--- src/rtl/boot_loader.sv ---
// Streams a length-prefixed byte image into memory as little-endian words and
// keeps the CPU held in reset until the image checksum has been verified.
//
// state    | meaning
// ---------+--------------------------------------------------------------
// S_LEN_LO | waiting for low byte of the word count
// S_LEN_HI | waiting for high byte of the word count; range-checks it
// S_DATA   | collecting the four bytes of the current word
// S_WRITE  | single-cycle memory write of the assembled word
// S_CHECK  | waiting for the XOR checksum byte
// S_DONE   | image verified, CPU released (terminal)
// S_ERROR  | bad length or checksum, CPU kept in reset (terminal)
module boot_loader #(
    parameter logic [31:0] BASE_ADDR = 32'd0,
    parameter logic [15:0] MAX_WORDS = 16'd64
) (
    input  logic        clk,
    input  logic        reset,
    input  logic [7:0]  in_data,
    input  logic        in_valid,
    output logic        in_ready,
    output logic [31:0] mem_addr,
    output logic [31:0] mem_data,
    output logic        mem_w,
    output logic        cpu_hold,
    output logic        done,
    output logic        error,
    output logic [15:0] words_written
);

    typedef enum logic [2:0] {
        S_LEN_LO,
        S_LEN_HI,
        S_DATA,
        S_WRITE,
        S_CHECK,
        S_DONE,
        S_ERROR
    } state_t;

    state_t      state, state_nx;
    logic [15:0] len_q;
    logic [23:0] word_q;
    logic [1:0]  byte_idx;
    logic [7:0]  chk_q;
    logic        xfer;
    logic [15:0] len_full;

    assign xfer     = in_valid && in_ready;
    assign len_full = {in_data, len_q[7:0]};

    always_comb begin
        state_nx = state;
        in_ready = 1'b0;
        case (state)
            S_LEN_LO: begin
                in_ready = 1'b1;
                if (in_valid) state_nx = S_LEN_HI;
            end
            S_LEN_HI: begin
                in_ready = 1'b1;
                if (in_valid) begin
                    if (len_full > MAX_WORDS)     state_nx = S_ERROR;
                    else if (len_full == 16'd0)   state_nx = S_CHECK;
                    else                          state_nx = S_DATA;
                end
            end
            S_DATA: begin
                in_ready = 1'b1;
                if (in_valid && byte_idx == 2'd3) state_nx = S_WRITE;
            end
            S_WRITE: begin
                state_nx = (words_written + 16'd1 == len_q) ? S_CHECK : S_DATA;
            end
            S_CHECK: begin
                in_ready = 1'b1;
                if (in_valid) state_nx = (in_data == chk_q) ? S_DONE : S_ERROR;
            end
            default: state_nx = state;
        endcase
    end

    assign mem_w    = (state == S_WRITE);
    assign done     = (state == S_DONE);
    assign error    = (state == S_ERROR);
    assign cpu_hold = (state != S_DONE);

    always_ff @(posedge clk) begin
        if (reset) begin
            state         <= S_LEN_LO;
            len_q         <= 16'd0;
            word_q        <= 24'd0;
            byte_idx      <= 2'd0;
            chk_q         <= 8'd0;
            words_written <= 16'd0;
            mem_addr      <= BASE_ADDR;
            mem_data      <= 32'd0;
        end else begin
            state <= state_nx;
            case (state)
                S_LEN_LO: if (xfer) len_q[7:0] <= in_data;
                S_LEN_HI: if (xfer) len_q[15:8] <= in_data;
                S_DATA: begin
                    if (xfer) begin
                        chk_q    <= chk_q ^ in_data;
                        byte_idx <= byte_idx + 2'd1;
                        case (byte_idx)
                            2'd0: word_q[7:0]   <= in_data;
                            2'd1: word_q[15:8]  <= in_data;
                            2'd2: word_q[23:16] <= in_data;
                            default: begin
                                // Word and address are registered here so they are stable for the WRITE cycle.
                                mem_data <= {in_data, word_q};
                                mem_addr <= BASE_ADDR + {14'd0, words_written, 2'b00};
                            end
                        endcase
                    end
                end
                S_WRITE: words_written <= words_written + 16'd1;
                default: ;
            endcase
        end
    end

endmodule

--- config.mk ---
export PLATFORM = ihp-sg13g2
export DESIGN_NAME = boot_loader
export DESIGN_NICKNAME = d
export VERILOG_FILES = /design/src/rtl/boot_loader.sv
export SDC_FILE = /design/constraint.sdc
export NUM_CORES = 1
export LEC_CHECK = 0
export BUFFER_PORTS_ARGS = -buffer_cell sg13g2_buf_2
export CAP_MARGIN = 20
export CORE_MARGIN = 30
export CORE_UTILIZATION = 55
export DETAILED_ROUTE_END_ITERATION = 10
export HOLD_SLACK_MARGIN = 0.08
export PLACE_DENSITY = 0.81
export SYNTH_ARGS = -nofsm -noshare
export SYNTH_HDL_FRONTEND = slang
export SYNTH_SLANG_ARGS = --single-unit
--- constraint.sdc ---
create_clock -name clk -period 3.06 [get_ports clk]
set_input_delay 0.459 -clock clk [delete_from_list [all_inputs] [get_ports clk]]
set_output_delay 0.459 -clock clk [all_outputs]
set_load 0.1 [all_outputs]
=== After elaboration in Yosys (flattened, before gate mapping) ===
Index checks and enable logic that the tools add are counted.

* Flip-flop bits (word level): 117
* Bits of input ports: 11
* Output and inout bits: 85
* Logic and storage cells: 58

* $add $sub $neg: 2
* Magnitude comparators: 1
* Equality and inequality tests: 16
* Muxes and demuxes: 10
* Bitwise logic cells: 2
* Reduce and logical (&&, ||, !) cells: 16

{| class="wikitable"
|+ Operators with widths
! kind !! number
|-
| $mux 3 || 7
|-
| $add 16x1->16 const B || 1
|-
| $eq 16x16->1 || 1
|-
| $gt 16x7->1 const B || 1
|-
| $logic_not 16->1 || 1
|-
| $pmux 3 s5 || 1
|-
| $reduce_and 3->1 || 4
|-
| $eq 3x3->1 const B || 3
|-
| $eq 8x8->1 || 1
|-
| $ne 2x2->1 const B || 4
|-
| $xor 8x8->8 || 1
|-
| $eq 3x2->1 const B || 2
|-
| $reduce_and 2->1 || 3
|-
| $reduce_and 5->1 || 1
|-
| $reduce_bool 5->1 || 1
|-
| $eq 2x2->1 const B || 2
|-
| $reduce_or 4->1 || 1
|-
| $eq 3x1->1 const B || 1
|-
| $logic_not 3->1 || 1
|-
| $ne 3x3->1 const B || 1
|-
| $reduce_or 3->1 || 1
|-
| $add 2x1->2 const B || 1
|-
| $eq 2x1->1 const B || 1
|-
| $logic_and 1x1->1 || 2
|-
| other kinds (4) || 4
|}

=== Longest topological paths before layout ===
Gate-level depths: netlist of run 1.

* Word-level depth: 5
* Gate-level depth with buffers: 11
* Depth with buffers taken out: 7

=== Worst setup path after synthesis of run 1 ===
Ideal clock, no wire load.

* Path kind: flip-flop to output port
* Start: register state[0]
* End: output done
* Arrival time: 1546 ps
* Data required time: 2601 ps
* Slack: 1055 ps
* Stages on the path, launching flop included: 5
* Buffers on the path: 1
* Path through: dfrbpq_1 -> buf_1 -> nor2b_1 -> nand2_1 -> inv_1

* Cells in the longest elaborated chain, start to end: 1

{| class="wikitable"
|+ RTL lines
! element !! line !! RTL
|-
| from (decl) || 41 || <nowiki>state_t state, state_nx;</nowiki>
|-
| from (signal assigned) || 99 || <nowiki>state <= state_nx;</nowiki>
|-
| $eq 3x3->1 || 84 || <nowiki>assign done = (state == S_DONE);</nowiki>
|-
| to (decl) || 26 || <nowiki>output logic done,</nowiki>
|}

No other way between the ends.

=== Worst setup path after layout of run 1 ===
* Start: register state[1]
* End: register mem_data[28]

* Cells in the longest elaborated chain, start to end: 5
* Elaborated cells on any way between the ends: 8
* Those cells by class: eq/ne (3); mux (1); reduce/logical (4)

{| class="wikitable"
|+ RTL lines
! element !! line !! RTL
|-
| $eq 3x2->1 (tied with other cells) || 55, 100 ||
|-
| $reduce_or 4->1 (no source line) || - ||
|-
| $mux 1 || 55 || <nowiki>case (state)</nowiki>
|-
| $logic_and 1x1->1 || 49 || <nowiki>assign xfer = in_valid && in_ready;</nowiki>
|-
| $reduce_and 3->1 (no source line) (*) || - ||
|-
| to (signal assigned) || 113 || <nowiki>mem_data <= {in_data, word_q};</nowiki>
|-
| to (decl) || 23 || <nowiki>output logic [31:0] mem_data,</nowiki>
|}

Every way passes the cells marked *; elsewhere a longest branch is shown, timed or not.
A chain may end at the register's enable or synchronous reset.

==> results by group, run 1 <==
Logic synthesis
  • Top area cells in the synthesized netlist: dfrbpq_1 (53%), nand2_1 (12%), a21oi_1 (8.0%)
  • Library cells used by synthesis: 36
  • Mapped cell area: 10900 um^2
  • Mapped Cells: 681
  • Syn Area/Cell: 16.0 um^2
  • #FFs+latches synth: approximately 120
  • Yosys warns: 1
  • Post-synth top area share: 52.5%
  • Sequential area share after synthesis: 52.5%
  • Cell taking the most area after synthesis: dfrbpq_1

Timing
  • Fin. Hold Viols: 0
  • Min Hold Slack: 0.285 ns
  • Pins Over Slew Limit: 0
  • Max Fclk: 524 MHz
  • Slew HR: about four fifths
  • Final worst path period share: 62.4%
  • Worst-Margin Slew: 0.457 ns
  • Final Setup Violations: 0
  • Total negative slack: 0 ns
  • Fin crit period: 1.91 ns
  • Setup Skew: about 0.0076 ns
  • RSZ-0062 raised after global routing: no
  • PnR worst setup slack: 1.15 ns
  • Max-fanout violation count: 1

Clock network
  • Clk sinks: about 120
  • Post-CTS Setup Inserts: 0
  • CTS Root Cell: buf_8
  • TritonCTS clock tree: done
  • Hold Buf Count CTS: 0
  • CTS max path bufs: 3
  • H-tree Lvls: 5
  • Post-CTS Resized: 0
  • Clk pin slew, worst setup/hold paths: 0.02 ns
  • Clock latency on the worst-skew pair: 0.36 ns
  • CTS buffer count: 49

Setup path
  • Worst reg2reg path endpoint: mem_data[28]$_SDFFE_PP0P_
  • Critical path peak fanout: 8
  • Crit-path leading delay family: simple AND/OR/NAND/NOR gates
  • Flop2flop setup slack: roughly 1.2 ns
  • Critical Path RT: 3.29 ns
  • Critical path type: reg2reg
  • Worst Path Buf+Inv: 4
  • Reg2Reg Launch Point: state[1]$_SDFFE_PP0P_
  • CP max stage cell: and3_1
  • Critical path launch point: state[1]$_SDFFE_PP0P_
  • Cell depth of the worst setup path: 9
  • Cell mode on critical path: buf_1
  • CP Cell Sequence: buf_1 -> inv_1 -> nor2_1 -> and3_1 -> and3_1 -> buf_1 -> buf_1 -> nand2_1 -> a21oi_1
  • Crit path capture type: register
  • Worst r2r path cells: 9
  • CP arrival: 2.13 ns
  • Crit path launch type: register
  • Crit path capture: mem_data[28]$_SDFFE_PP0P_
  • Slowest stage delay, CP: 0.30 ns

Detailed routing
  • Vias/cell: 5.57
  • DRC violations left: 0
  • First-pass DRT Iterations: 4
  • Post-DRT Antenna Nets: 0
  • Detailed Route Iter0 Violations: 276
  • WL/cell: 25.2 um
  • DR vias: 5151
  • Final WL: roughly 23 mm

Run status
  • Failing checks: fanout limit
  • Outcome: finished, violations left

GRT
  • Largest net degree at the start of global routing: 17
  • Vias in the first global route: 5131
  • Initial antenna violation count: 0
  • First-pass GRT wire length: 35.2 mm
  • GRT Overall Usage: 7.74%
  • GRT overflow: 0

Floorplan
  • Starting density of the core: between 50% and 60%
  • FP Rows: 37
  • Die area: 40300 um^2
  • Tap cells: 0
  • Top Ports: 96
  • Die width: 201 um
  • Core ar.: between 15000 and 20000 um^2
  • Die Y: about 200 um

Power and ir drop
  • Leakage: 454 nW
  • VDD IR-drop max: between 8 and 9 mV
  • Total power: 4.91 mW
  • Power per standard cell area: ~360 nW/um^2

Cells and area
  • Most frequent cells in the layout: nand2_1 (175), dfrbpq_1 (117), tiehi (117)
  • Final std cells w/o fill: 924
  • # fillers: 894
  • Multi-input gate area: 4360 um^2
  • Nets: 926
  • Layout cell share with drive strength beyond 1: 14.4%
  • Storage cell area: about 5700 um^2
  • Commonest non-fill, non-tap cell in the layout: nand2_1
  • Area Overhead vs Synth: 26.2%
  • Antenna Cells: 0

Job
  • MaxCap Viol Count: 0

Placed design
  • Placed Cells: approximately 860
  • Pre-CTS WS: roughly 1.2 ns
  • Dpl hpwl: 17.3 mm
  • Placer Congestion: 0.533
  • IO Port Bufs: 79

Min path
  • Worst hold path type: in2reg
-- through the flow --
step	utilization, %	cell area (um^2)
final	70.3	13800
after global routing	70.3	13800
after CTS	70.3	13800
after detailed placement	62.3	12200
after global placement	62.3	12200
after floorplan	-	11900
-- how the worst min path moves through the flow --
stage / from / end / slack, ns / depth (start not counted)
global placement: word_q[4]$_SDFFE_PP0P_ / mem_data[4]$_SDFFE_PP0P_ / 0.28 / 2
CTS: reset / mem_data[29]$_SDFFE_PP0P_ / 0.26 / 2
detailed placement: word_q[4]$_SDFFE_PP0P_ / mem_data[4]$_SDFFE_PP0P_ / 0.29 / 2
global route: reset / mem_data[29]$_SDFFE_PP0P_ / 0.25 / 2
floorplan: word_q[0]$_SDFFE_PP0P_ / mem_data[0]$_SDFFE_PP0P_ / 0.27 / 2
finish: reset / mem_data[29]$_SDFFE_PP0P_ / 0.29 / 2
-- layout make-up --
class	instances	area share [%]
Tie cell	133	7.01
Timing Repair Buffer	128	7.79
Clock buffer	49	10.9
Clock inverter	11	0.435
Multi-Input combinational cell	472	31.7
Inverter	14	0.553
Sequential cell	117	41.6
-- flip-flops by register name, summed over array words and instances, names as in the netlist --
| register | cells |
|---|---|
| mem_data | 32 |
| word_q | 24 |
| chk_q | 8 |
| mem_addr | 16 |
| state | 3 |
| len_q | 16 |
| byte_idx | 2 |
| words_written | 16 |
-- metal layers --
layer	vias up	wire length (um)	track usage [%]
Metal1	2641	-	-
Metal2	2356	12700	20.3
Metal3	149	9670	11.5
Metal4	5	868	0.122
Metal5	-	49	0
-- logic make-up after synthesis --
family          share of synthesized area [%]
simple gates                             22.6
flops                                    52.5
compound gates                           9.46
buf+inv                                  7.37
xor+xnor                                 6.39
mux                                      1.50
other cells                             0.133
-- power by group --
group	switching [mW]	total, mW	internal [mW]
Combinational	0.321	0.497	0.176
Clock	0.609	2.17	1.56
Sequential	0.0571	2.24	2.19
-- Yosys cell counts --
master	count
nand2_1	175
dfrbpq_1	117
a21oi_1	96
buf_1	57
nor2_1	38
xor2_1	27
xnor2_1	21
nor2b_1	16
nor3_1	16
inv_1	14
nand2b_1	13
nand3_1	12
buf_2	11
mux2_1	9
o21ai_1	7
and2_1	6
nor4_1	6
a22oi_1	4
buf_8	4
nand4_1	4
or3_1	4
or2_1	3
a21o_1	2
and3_1	2
buf_16	2
buf_4	2
nand3b_1	2
nor4_2	2
or4_1	2
a21o_2	1
a221oi_1	1
and4_1	1
nor2_2	1
nor3_2	1
tiehi	1
tielo	1
Note: power is estimated with default switching activity, not from simulation.
==> run 2: changes to the inputs <==
--- a/config.mk
+++ b/config.mk
@@ -8,10 +8,10 @@
 export BUFFER_PORTS_ARGS = -buffer_cell sg13g2_buf_2
 export CAP_MARGIN = 20
 export CORE_MARGIN = 30
-export CORE_UTILIZATION = 55
+export CORE_UTILIZATION = 52
 export DETAILED_ROUTE_END_ITERATION = 10
 export HOLD_SLACK_MARGIN = 0.08
-export PLACE_DENSITY = 0.81
+export PLACE_DENSITY = 0.8
 export SYNTH_ARGS = -nofsm -noshare
 export SYNTH_HDL_FRONTEND = slang
 export SYNTH_SLANG_ARGS = --single-unit
==> constraint.sdc (replaced) <==
create_clock -name clk -period 1.6 [get_ports clk]
set_input_delay 0.24 -clock clk [delete_from_list [all_inputs] [get_ports clk]]
set_output_delay 0.24 -clock clk [all_outputs]
set_load 0.1 [all_outputs]
==> results by group, run 2 (synthesized netlist as in run 1, its figures left out) <==
Timing
  • Final Setup Violations: 0 (unchanged)
  • RSZ-0062 raised after global routing: yes
  • Min Hold Slack: 0.122 ns (-0.163 ns)
  • Fin crit period: 1.56 ns (-0.350 ns)
  • Worst-Margin Slew: 0.305 ns (-0.152 ns)
  • Fin. Hold Viols: 0 (unchanged)
  • Slew HR: 87.8% (+6.1 points)
  • Pins Over Slew Limit: 0 (unchanged)
  • Total negative slack: 0 ns (unchanged)
  • Max Fclk: 641 MHz (+22%)
  • Setup Skew: 0.00356 ns (-0.00403 ns)
  • Max-fanout violation count: 1 (unchanged)
  • PnR worst setup slack: 0.0411 ns (-1.11 ns)
  • Final worst path period share: 97.4% (+35 points)

Setup path
  • Cell mode on critical path: nor4_2
  • CP Cell Sequence: nand4_1 -> buf_1 -> nor4_2 -> xnor2_1 -> a221oi_1 -> or3_1 -> nor4_2 -> a21o_1
  • CP arrival: 1.80 ns (-0.33 ns)
  • Slowest stage delay, CP: 0.22 ns (-0.08 ns)
  • Worst Path Buf+Inv: 1 (-3)
  • Crit path launch type: register
  • Critical Path RT: 1.85 ns (-1.44 ns)
  • Crit path capture type: register
  • Critical path type: reg2reg
  • Crit-path leading delay family: simple AND/OR/NAND/NOR gates
  • Critical path peak fanout: 6 (-2)
  • CP max stage cell: nand4_1

Detailed routing
  • Highest metal used: Metal5
  • Wire length on Metal3: 9.85 mm (+1.9%)
  • DR vias: 5053 (-1.9%)
  • WL/cell: 23.9 um (-4.9%)
  • Metal4 wire length: 652 um (-25%)
  • Metal2 wire length: 12.2 mm (-4.0%)
  • Vias/cell: 5.34 (-4.3%)
  • Post-DRT Antenna Nets: 0 (unchanged)
  • First-pass DRT Iterations: 4 (unchanged)
  • DRC violations left: 0 (unchanged)
  • Final WL: 22.7 mm (-2.5%)
  • Detailed Route Iter0 Violations: 223 (-19%)

Floorplan
  • Die area: 42000 um^2 (+4.0%)
  • Starting density of the core: 52.6% (-3.1 points)
  • Top Ports: 96 (unchanged)
  • Die Y: 205 um (+2.0%)
  • Tap cells: 0 (unchanged)
  • FP Rows: 38 (+2.7%)
  • Die width: 205 um (+2.0%)
  • Core ar.: 20800 um^2 (+5.9%)

Cells and area
  • Max reg flops: 32 (unchanged)
  • Area Overhead vs Synth: 28.9%
  • Util after Layout: 67.8% (-2.5 points)
  • Antenna Cells: 0 (unchanged)
  • Post-route cell area: 14100 um^2 (+2.1%)
  • # fillers: 984 (+10%)
  • Top reg by flops: mem_data
  • Nets: 947 (+2.3%)
  • Most frequent cells in the layout: nand2_1 (173), tiehi (117), dfrbpq_1 (106)
  • Largest registers: mem_data (32), word_q (24)
  • Commonest non-fill, non-tap cell in the layout: nand2_1
  • Final std cells w/o fill: 947 (+2.5%)
  • Layout cell share with drive strength beyond 1: 16.6% (+2.2 points)

Power and ir drop
  • Total power: 9.38 mW (+91%)
  • VDD IR-drop max: 22.8 mV (+160%)
  • Power per standard cell area: 667 nW/um^2 (+87%)
  • Leakage: 512 nW (+13%)

GRT
  • Largest net degree at the start of global routing: 17 (unchanged)
  • Initial antenna violation count: 0 (unchanged)
  • GRT overflow: 0 (unchanged)
  • Vias in the first global route: 5255 (+2.4%)
  • First-pass GRT wire length: 34.9 mm (-0.80%)
  • GRT Overall Usage: 7.26% (-0.48 points)

Clock network
  • Clk sinks: 117 (unchanged)
  • CTS Root Cell: buf_8
  • Clk pin slew, worst setup/hold paths: 0.02 ns (about the same)
  • H-tree Lvls: 5 (unchanged)
  • CTS buffer count: 49 (unchanged)
  • Clock latency on the worst-skew pair: 0.36 ns (about the same)
  • CTS max path bufs: 3 (unchanged)
  • Hold Buf Count CTS: 0 (unchanged)
  • TritonCTS clock tree: done

Run status
  • Failing checks: fanout limit
  • Outcome: finished, violations left

Placed design
  • Placer Congestion: 0.527 (-1.1%)
  • IO Port Bufs: 79 (unchanged)
  • Placed Cells: 882 (+2.1%)
  • Pre-CTS WS: 0.0646 ns (-1.17 ns)
  • Dpl hpwl: 16.7 mm (-3.5%)
  • DP Area: 12400 um^2 (+1.7%)

Job
  • MaxCap Viol Count: 0 (unchanged)

Min path
  • Worst hold path type: in2reg
[run 2: repair_timing]
action                     CTS  global route
resized for setup            3             5
setup endpoints to repair    1             6
pin swaps                    0             4
setup buffers                0             3
[run 2: worst paths after layout]
kind	depth (start not counted)	start	to	slack, ns
max	8	words_written[6]$_SDFFE_PP0P_	state[2]$_SDFFE_PP0P_	0.04
min reg2reg	2	word_q[11]$_SDFFE_PP0P_	mem_data[11]$_SDFFE_PP0P_	0.29
min	3	in_data[0]	len_q[0]$_SDFFE_PP0P_	0.12
max reg2reg	8	words_written[6]$_SDFFE_PP0P_	state[2]$_SDFFE_PP0P_	0.04
[run 2: worst min-delay path, cell delays in order]
cell and delay, ns:
buf_2 0.10, nand2_1 0.05, a21oi_1 0.05
[run 2: final cells by class]
type | instances | area [um^2] | area share (%)
sequential | 117 | 5750 | 40.9
multi-input combinational | 472 | 4380 | 31.2
clock buffer | 51 | 1520 | 10.8
timing repair buffer | 149 | 1310 | 9.29
tie | 133 | 965 | 6.86
inverter | 14 | 78.0 | 0.555
clock inverter | 11 | 59.9 | 0.426
[run 2: routing by layer]
layer / global-route usage (%) / vias to the layer above
Metal2: 18.4 / 2272
Metal4: 0.0944 / 2
Metal5: 0 / -
Metal3: 11.4 / 102
Metal1: - / 2677
[run 2: where the power goes]
| part | total, mW | switching [mW] | internal [mW] |
|---|---|---|---|
| clock | 4.15 | 1.16 | 2.99 |
| sequential | 4.29 | 0.101 | 4.19 |
| combinational | 0.945 | 0.590 | 0.354 |
==> run 3: changes to the inputs <==
--- a/config.mk
+++ b/config.mk
@@ -8,10 +8,10 @@
 export BUFFER_PORTS_ARGS = -buffer_cell sg13g2_buf_2
 export CAP_MARGIN = 20
 export CORE_MARGIN = 30
-export CORE_UTILIZATION = 52
+export CORE_UTILIZATION = 55
 export DETAILED_ROUTE_END_ITERATION = 10
 export HOLD_SLACK_MARGIN = 0.08
-export PLACE_DENSITY = 0.8
+export PLACE_DENSITY = 0.85
 export SYNTH_ARGS = -nofsm -noshare
 export SYNTH_HDL_FRONTEND = slang
 export SYNTH_SLANG_ARGS = --single-unit
==> constraint.sdc (replaced) <==
create_clock -name clk -period 1.83 [get_ports clk]
set_input_delay 0.2745 -clock clk [delete_from_list [all_inputs] [get_ports clk]]
set_output_delay 0.2745 -clock clk [all_outputs]
set_load 0.1 [all_outputs]
==> results by group, run 3 (synthesized netlist as in run 1, its figures left out) <==
Clock network
  • Hold Buf Count CTS: 1 (+1)
  • Post-CTS Resized: 0 (-3)
  • CTS buffer count: 49 (unchanged)
  • TritonCTS clock tree: done
  • Clk sinks: 117 (unchanged)
  • CTS Root Cell: buf_8
  • CTS max path bufs: 3 (unchanged)
  • H-tree Lvls: 5 (unchanged)
  • Post-CTS Setup Inserts: 0 (unchanged)
  • Clock latency on the worst-skew pair: 0.36 ns (about the same)
  • Clk pin slew, worst setup/hold paths: 0.02 ns (about the same)

Timing
  • Total negative slack: 0 ns (unchanged)
  • Worst-Margin Slew: 0.437 ns (+0.132 ns)
  • Slew HR: 82.6% (-5.2 points)
  • Final Setup Violations: 0 (unchanged)
  • Final worst path period share: 93.5%
  • Pins Over Slew Limit: 0 (unchanged)
  • Fin. Hold Viols: 0 (unchanged)
  • RSZ-0062 raised after global routing: no
  • Setup Skew: 0.00996 ns (+0.00641 ns)
  • Max-fanout violation count: 1 (unchanged)
  • Max Fclk: ~580 MHz
  • Fin crit period: 1.71 ns

Cells and area
  • Largest registers: mem_data (32), word_q (24)
  • Area Overhead vs Synth: 27.2%
  • Antenna Cells: 0 (unchanged)
  • Commonest non-fill, non-tap cell in the layout: nand2_1
  • Layout cell share with drive strength beyond 1: 15.0% (-1.6 points)
  • Max reg flops: 32 (unchanged)
  • Top reg by flops: mem_data
  • Nets: 937 (-1.1%)
  • Most frequent cells in the layout: nand2_1 (175), tiehi (117), dfrbpq_1 (111)
  • Final std cells w/o fill: 936 (-1.2%)
  • # fillers: 868 (-12%)

Detailed routing
  • Metal2 wire length: 11.8 mm (-2.6%)
  • Highest metal used: Metal5
  • Metal4 wire length: 977 um (+50%)
  • Wire length on Metal3: 9.80 mm (-0.51%)
  • DR vias: 5023 (-0.59%)
  • DRC violations left: 0 (unchanged)
  • First-pass DRT Iterations: 4 (unchanged)
  • Detailed Route Iter0 Violations: 334 (+50%)
  • Vias/cell: 5.37 (+0.57%)
  • Post-DRT Antenna Nets: 0 (unchanged)
  • WL/cell: 24.2 um (+1.0%)
  • Final WL: 22.6 mm (-0.17%)

Power and ir drop
  • VDD IR-drop max: 10.3 mV (-55%)
  • Power per standard cell area: 591 nW/um^2 (-11%)
  • Leakage: 454 nW (-11%)

Floorplan
  • Die area: 40300 um^2 (-3.9%)
  • Top Ports: 96 (unchanged)
  • FP Rows: 37 (-2.6%)
  • Core ar.: 19600 um^2 (-5.5%)
  • Tap cells: 0 (unchanged)
  • Starting density of the core: 55.7% (+3.1 points)
  • Die Y: 201 um (-2.0%)
  • Die width: 201 um (-2.0%)

Placed design
  • IO Port Bufs: 79 (unchanged)
  • Placed Cells: 874 (-0.91%)
  • Placer Congestion: 0.551 (+4.5%)
  • Dpl hpwl: 16.6 mm (-0.25%)

Setup path
  • Critical path type: reg2out
  • Worst Path Buf+Inv: 3 (+2)
  • Cell depth of the worst setup path: 5 (-3)
  • Worst r2r path cells: 7 (-1)
  • Crit path capture type: primary output
  • Crit-path leading delay family: buffers and inverters
  • CP max stage cell: dfrbpq_1
  • Reg2Reg Launch Point: words_written[7]$_SDFFE_PP0P_
  • CP arrival: 1.44 ns (-0.36 ns)
  • Critical Path RT: 1.56 ns (-0.29 ns)
  • Critical path launch point: state[2]$_SDFFE_PP0P_
  • Worst reg2reg path endpoint: state[2]$_SDFFE_PP0P_
  • Crit path launch type: register
  • Flop2flop setup slack: 0.13 ns (+0.09 ns)
  • CP Cell Sequence: nor2b_1 -> nand2_1 -> buf_1 -> inv_1 -> buf_2
  • Critical path peak fanout: 8 (+2)
  • Slowest stage delay, CP: 0.24 ns (+0.02 ns)
  • Crit path capture: mem_w

GRT
  • Largest net degree at the start of global routing: 17 (unchanged)
  • GRT Overall Usage: 7.53% (+0.27 points)
  • First-pass GRT wire length: 34.6 mm (-0.76%)
  • Vias in the first global route: 5175 (-1.5%)
  • Initial antenna violation count: 0 (unchanged)
  • GRT overflow: 0 (unchanged)

Run status
  • Failing checks: fanout limit
  • Outcome: finished, violations left

Job
  • MaxCap Viol Count: 0 (unchanged)

Min path
  • Worst hold path type: in2reg
## run 3: changes by cell type in the layout (fill, tap and decap cells not counted), moves of 2 or more
cell	change
buf_4	-2
dfrbpq_2	-5
nand2_2	-2
dfrbpq_1	+5
nand2_1	+2
nor2b_1	+2
buf_1	-6
buf_8	-4
nor2b_2	-2
## run 3: worst min path at each step
stage,startpoint,end,slack (ns),cells after the start
5_1_grt,in_data[7],len_q[7]$_SDFFE_PP0P_,0.14,3
3_5_place_dp,word_q[15]$_SDFFE_PP0P_,mem_data[15]$_SDFFE_PP0P_,0.28,2
6_report,in_data[7],len_q[7]$_SDFFE_PP0P_,0.16,3
3_3_place_gp,word_q[15]$_SDFFE_PP0P_,mem_data[15]$_SDFFE_PP0P_,0.28,2
4_1_cts,in_data[7],word_q[15]$_SDFFE_PP0P_,0.14,3
2_1_floorplan,word_q[0]$_SDFFE_PP0P_,mem_data[0]$_SDFFE_PP0P_,0.27,2
## run 3: worst min-delay path, stage by stage
cell and delay (ns):
buf_2 0.10, nand2_1 0.05, a21oi_1 0.05
## run 3: where the power goes
part | switching (mW) | internal (mW) | total (mW)
logic | 0.514 | 0.296 | 0.811
registers | 0.0867 | 3.66 | 3.75
clock network | 1.04 | 2.61 | 3.65
total | 1.64 | 6.56 | 8.20
## run 3: layout make-up
type                    instances  area, um^2  share of cell area [%]
flip-flops and latches        117        5740                    41.4
tie cells                     133         965                    6.95
multi-input cells             472        4360                    31.4
clock inverters                11        59.9                   0.431
clock buffers                  50        1510                    10.9
repair buffers                139        1160                    8.38
inverters                      14        76.2                   0.549
## run 3: layer usage
metal	track usage, %	up-vias
Metal3	11.7	149
Metal4	0.0776	2
Metal5	0	-
Metal1	-	2650
Metal2	19.1	2222
## run 3: through the flow
| step | hold WS [ns] | setup slack [ns] | util (%) | power (mW) | cell area (um^2) |
|---|---|---|---|---|---|
| after floorplan | 0.273 | 0.00956 | - | 4.42 | 11900 |
| after global placement | 0.282 | 0.292 | 62.7 | 4.53 | 12300 |
| after detailed placement | 0.283 | 0.201 | 62.7 | 4.55 | 12300 |
| after CTS | 0.137 | 0.120 | 70.8 | 8.21 | 13900 |
| after global routing | 0.142 | 0.000263 | 70.8 | 8.43 | 13900 |
| final | 0.158 | 0.119 | 70.8 | 8.20 | 13900 |
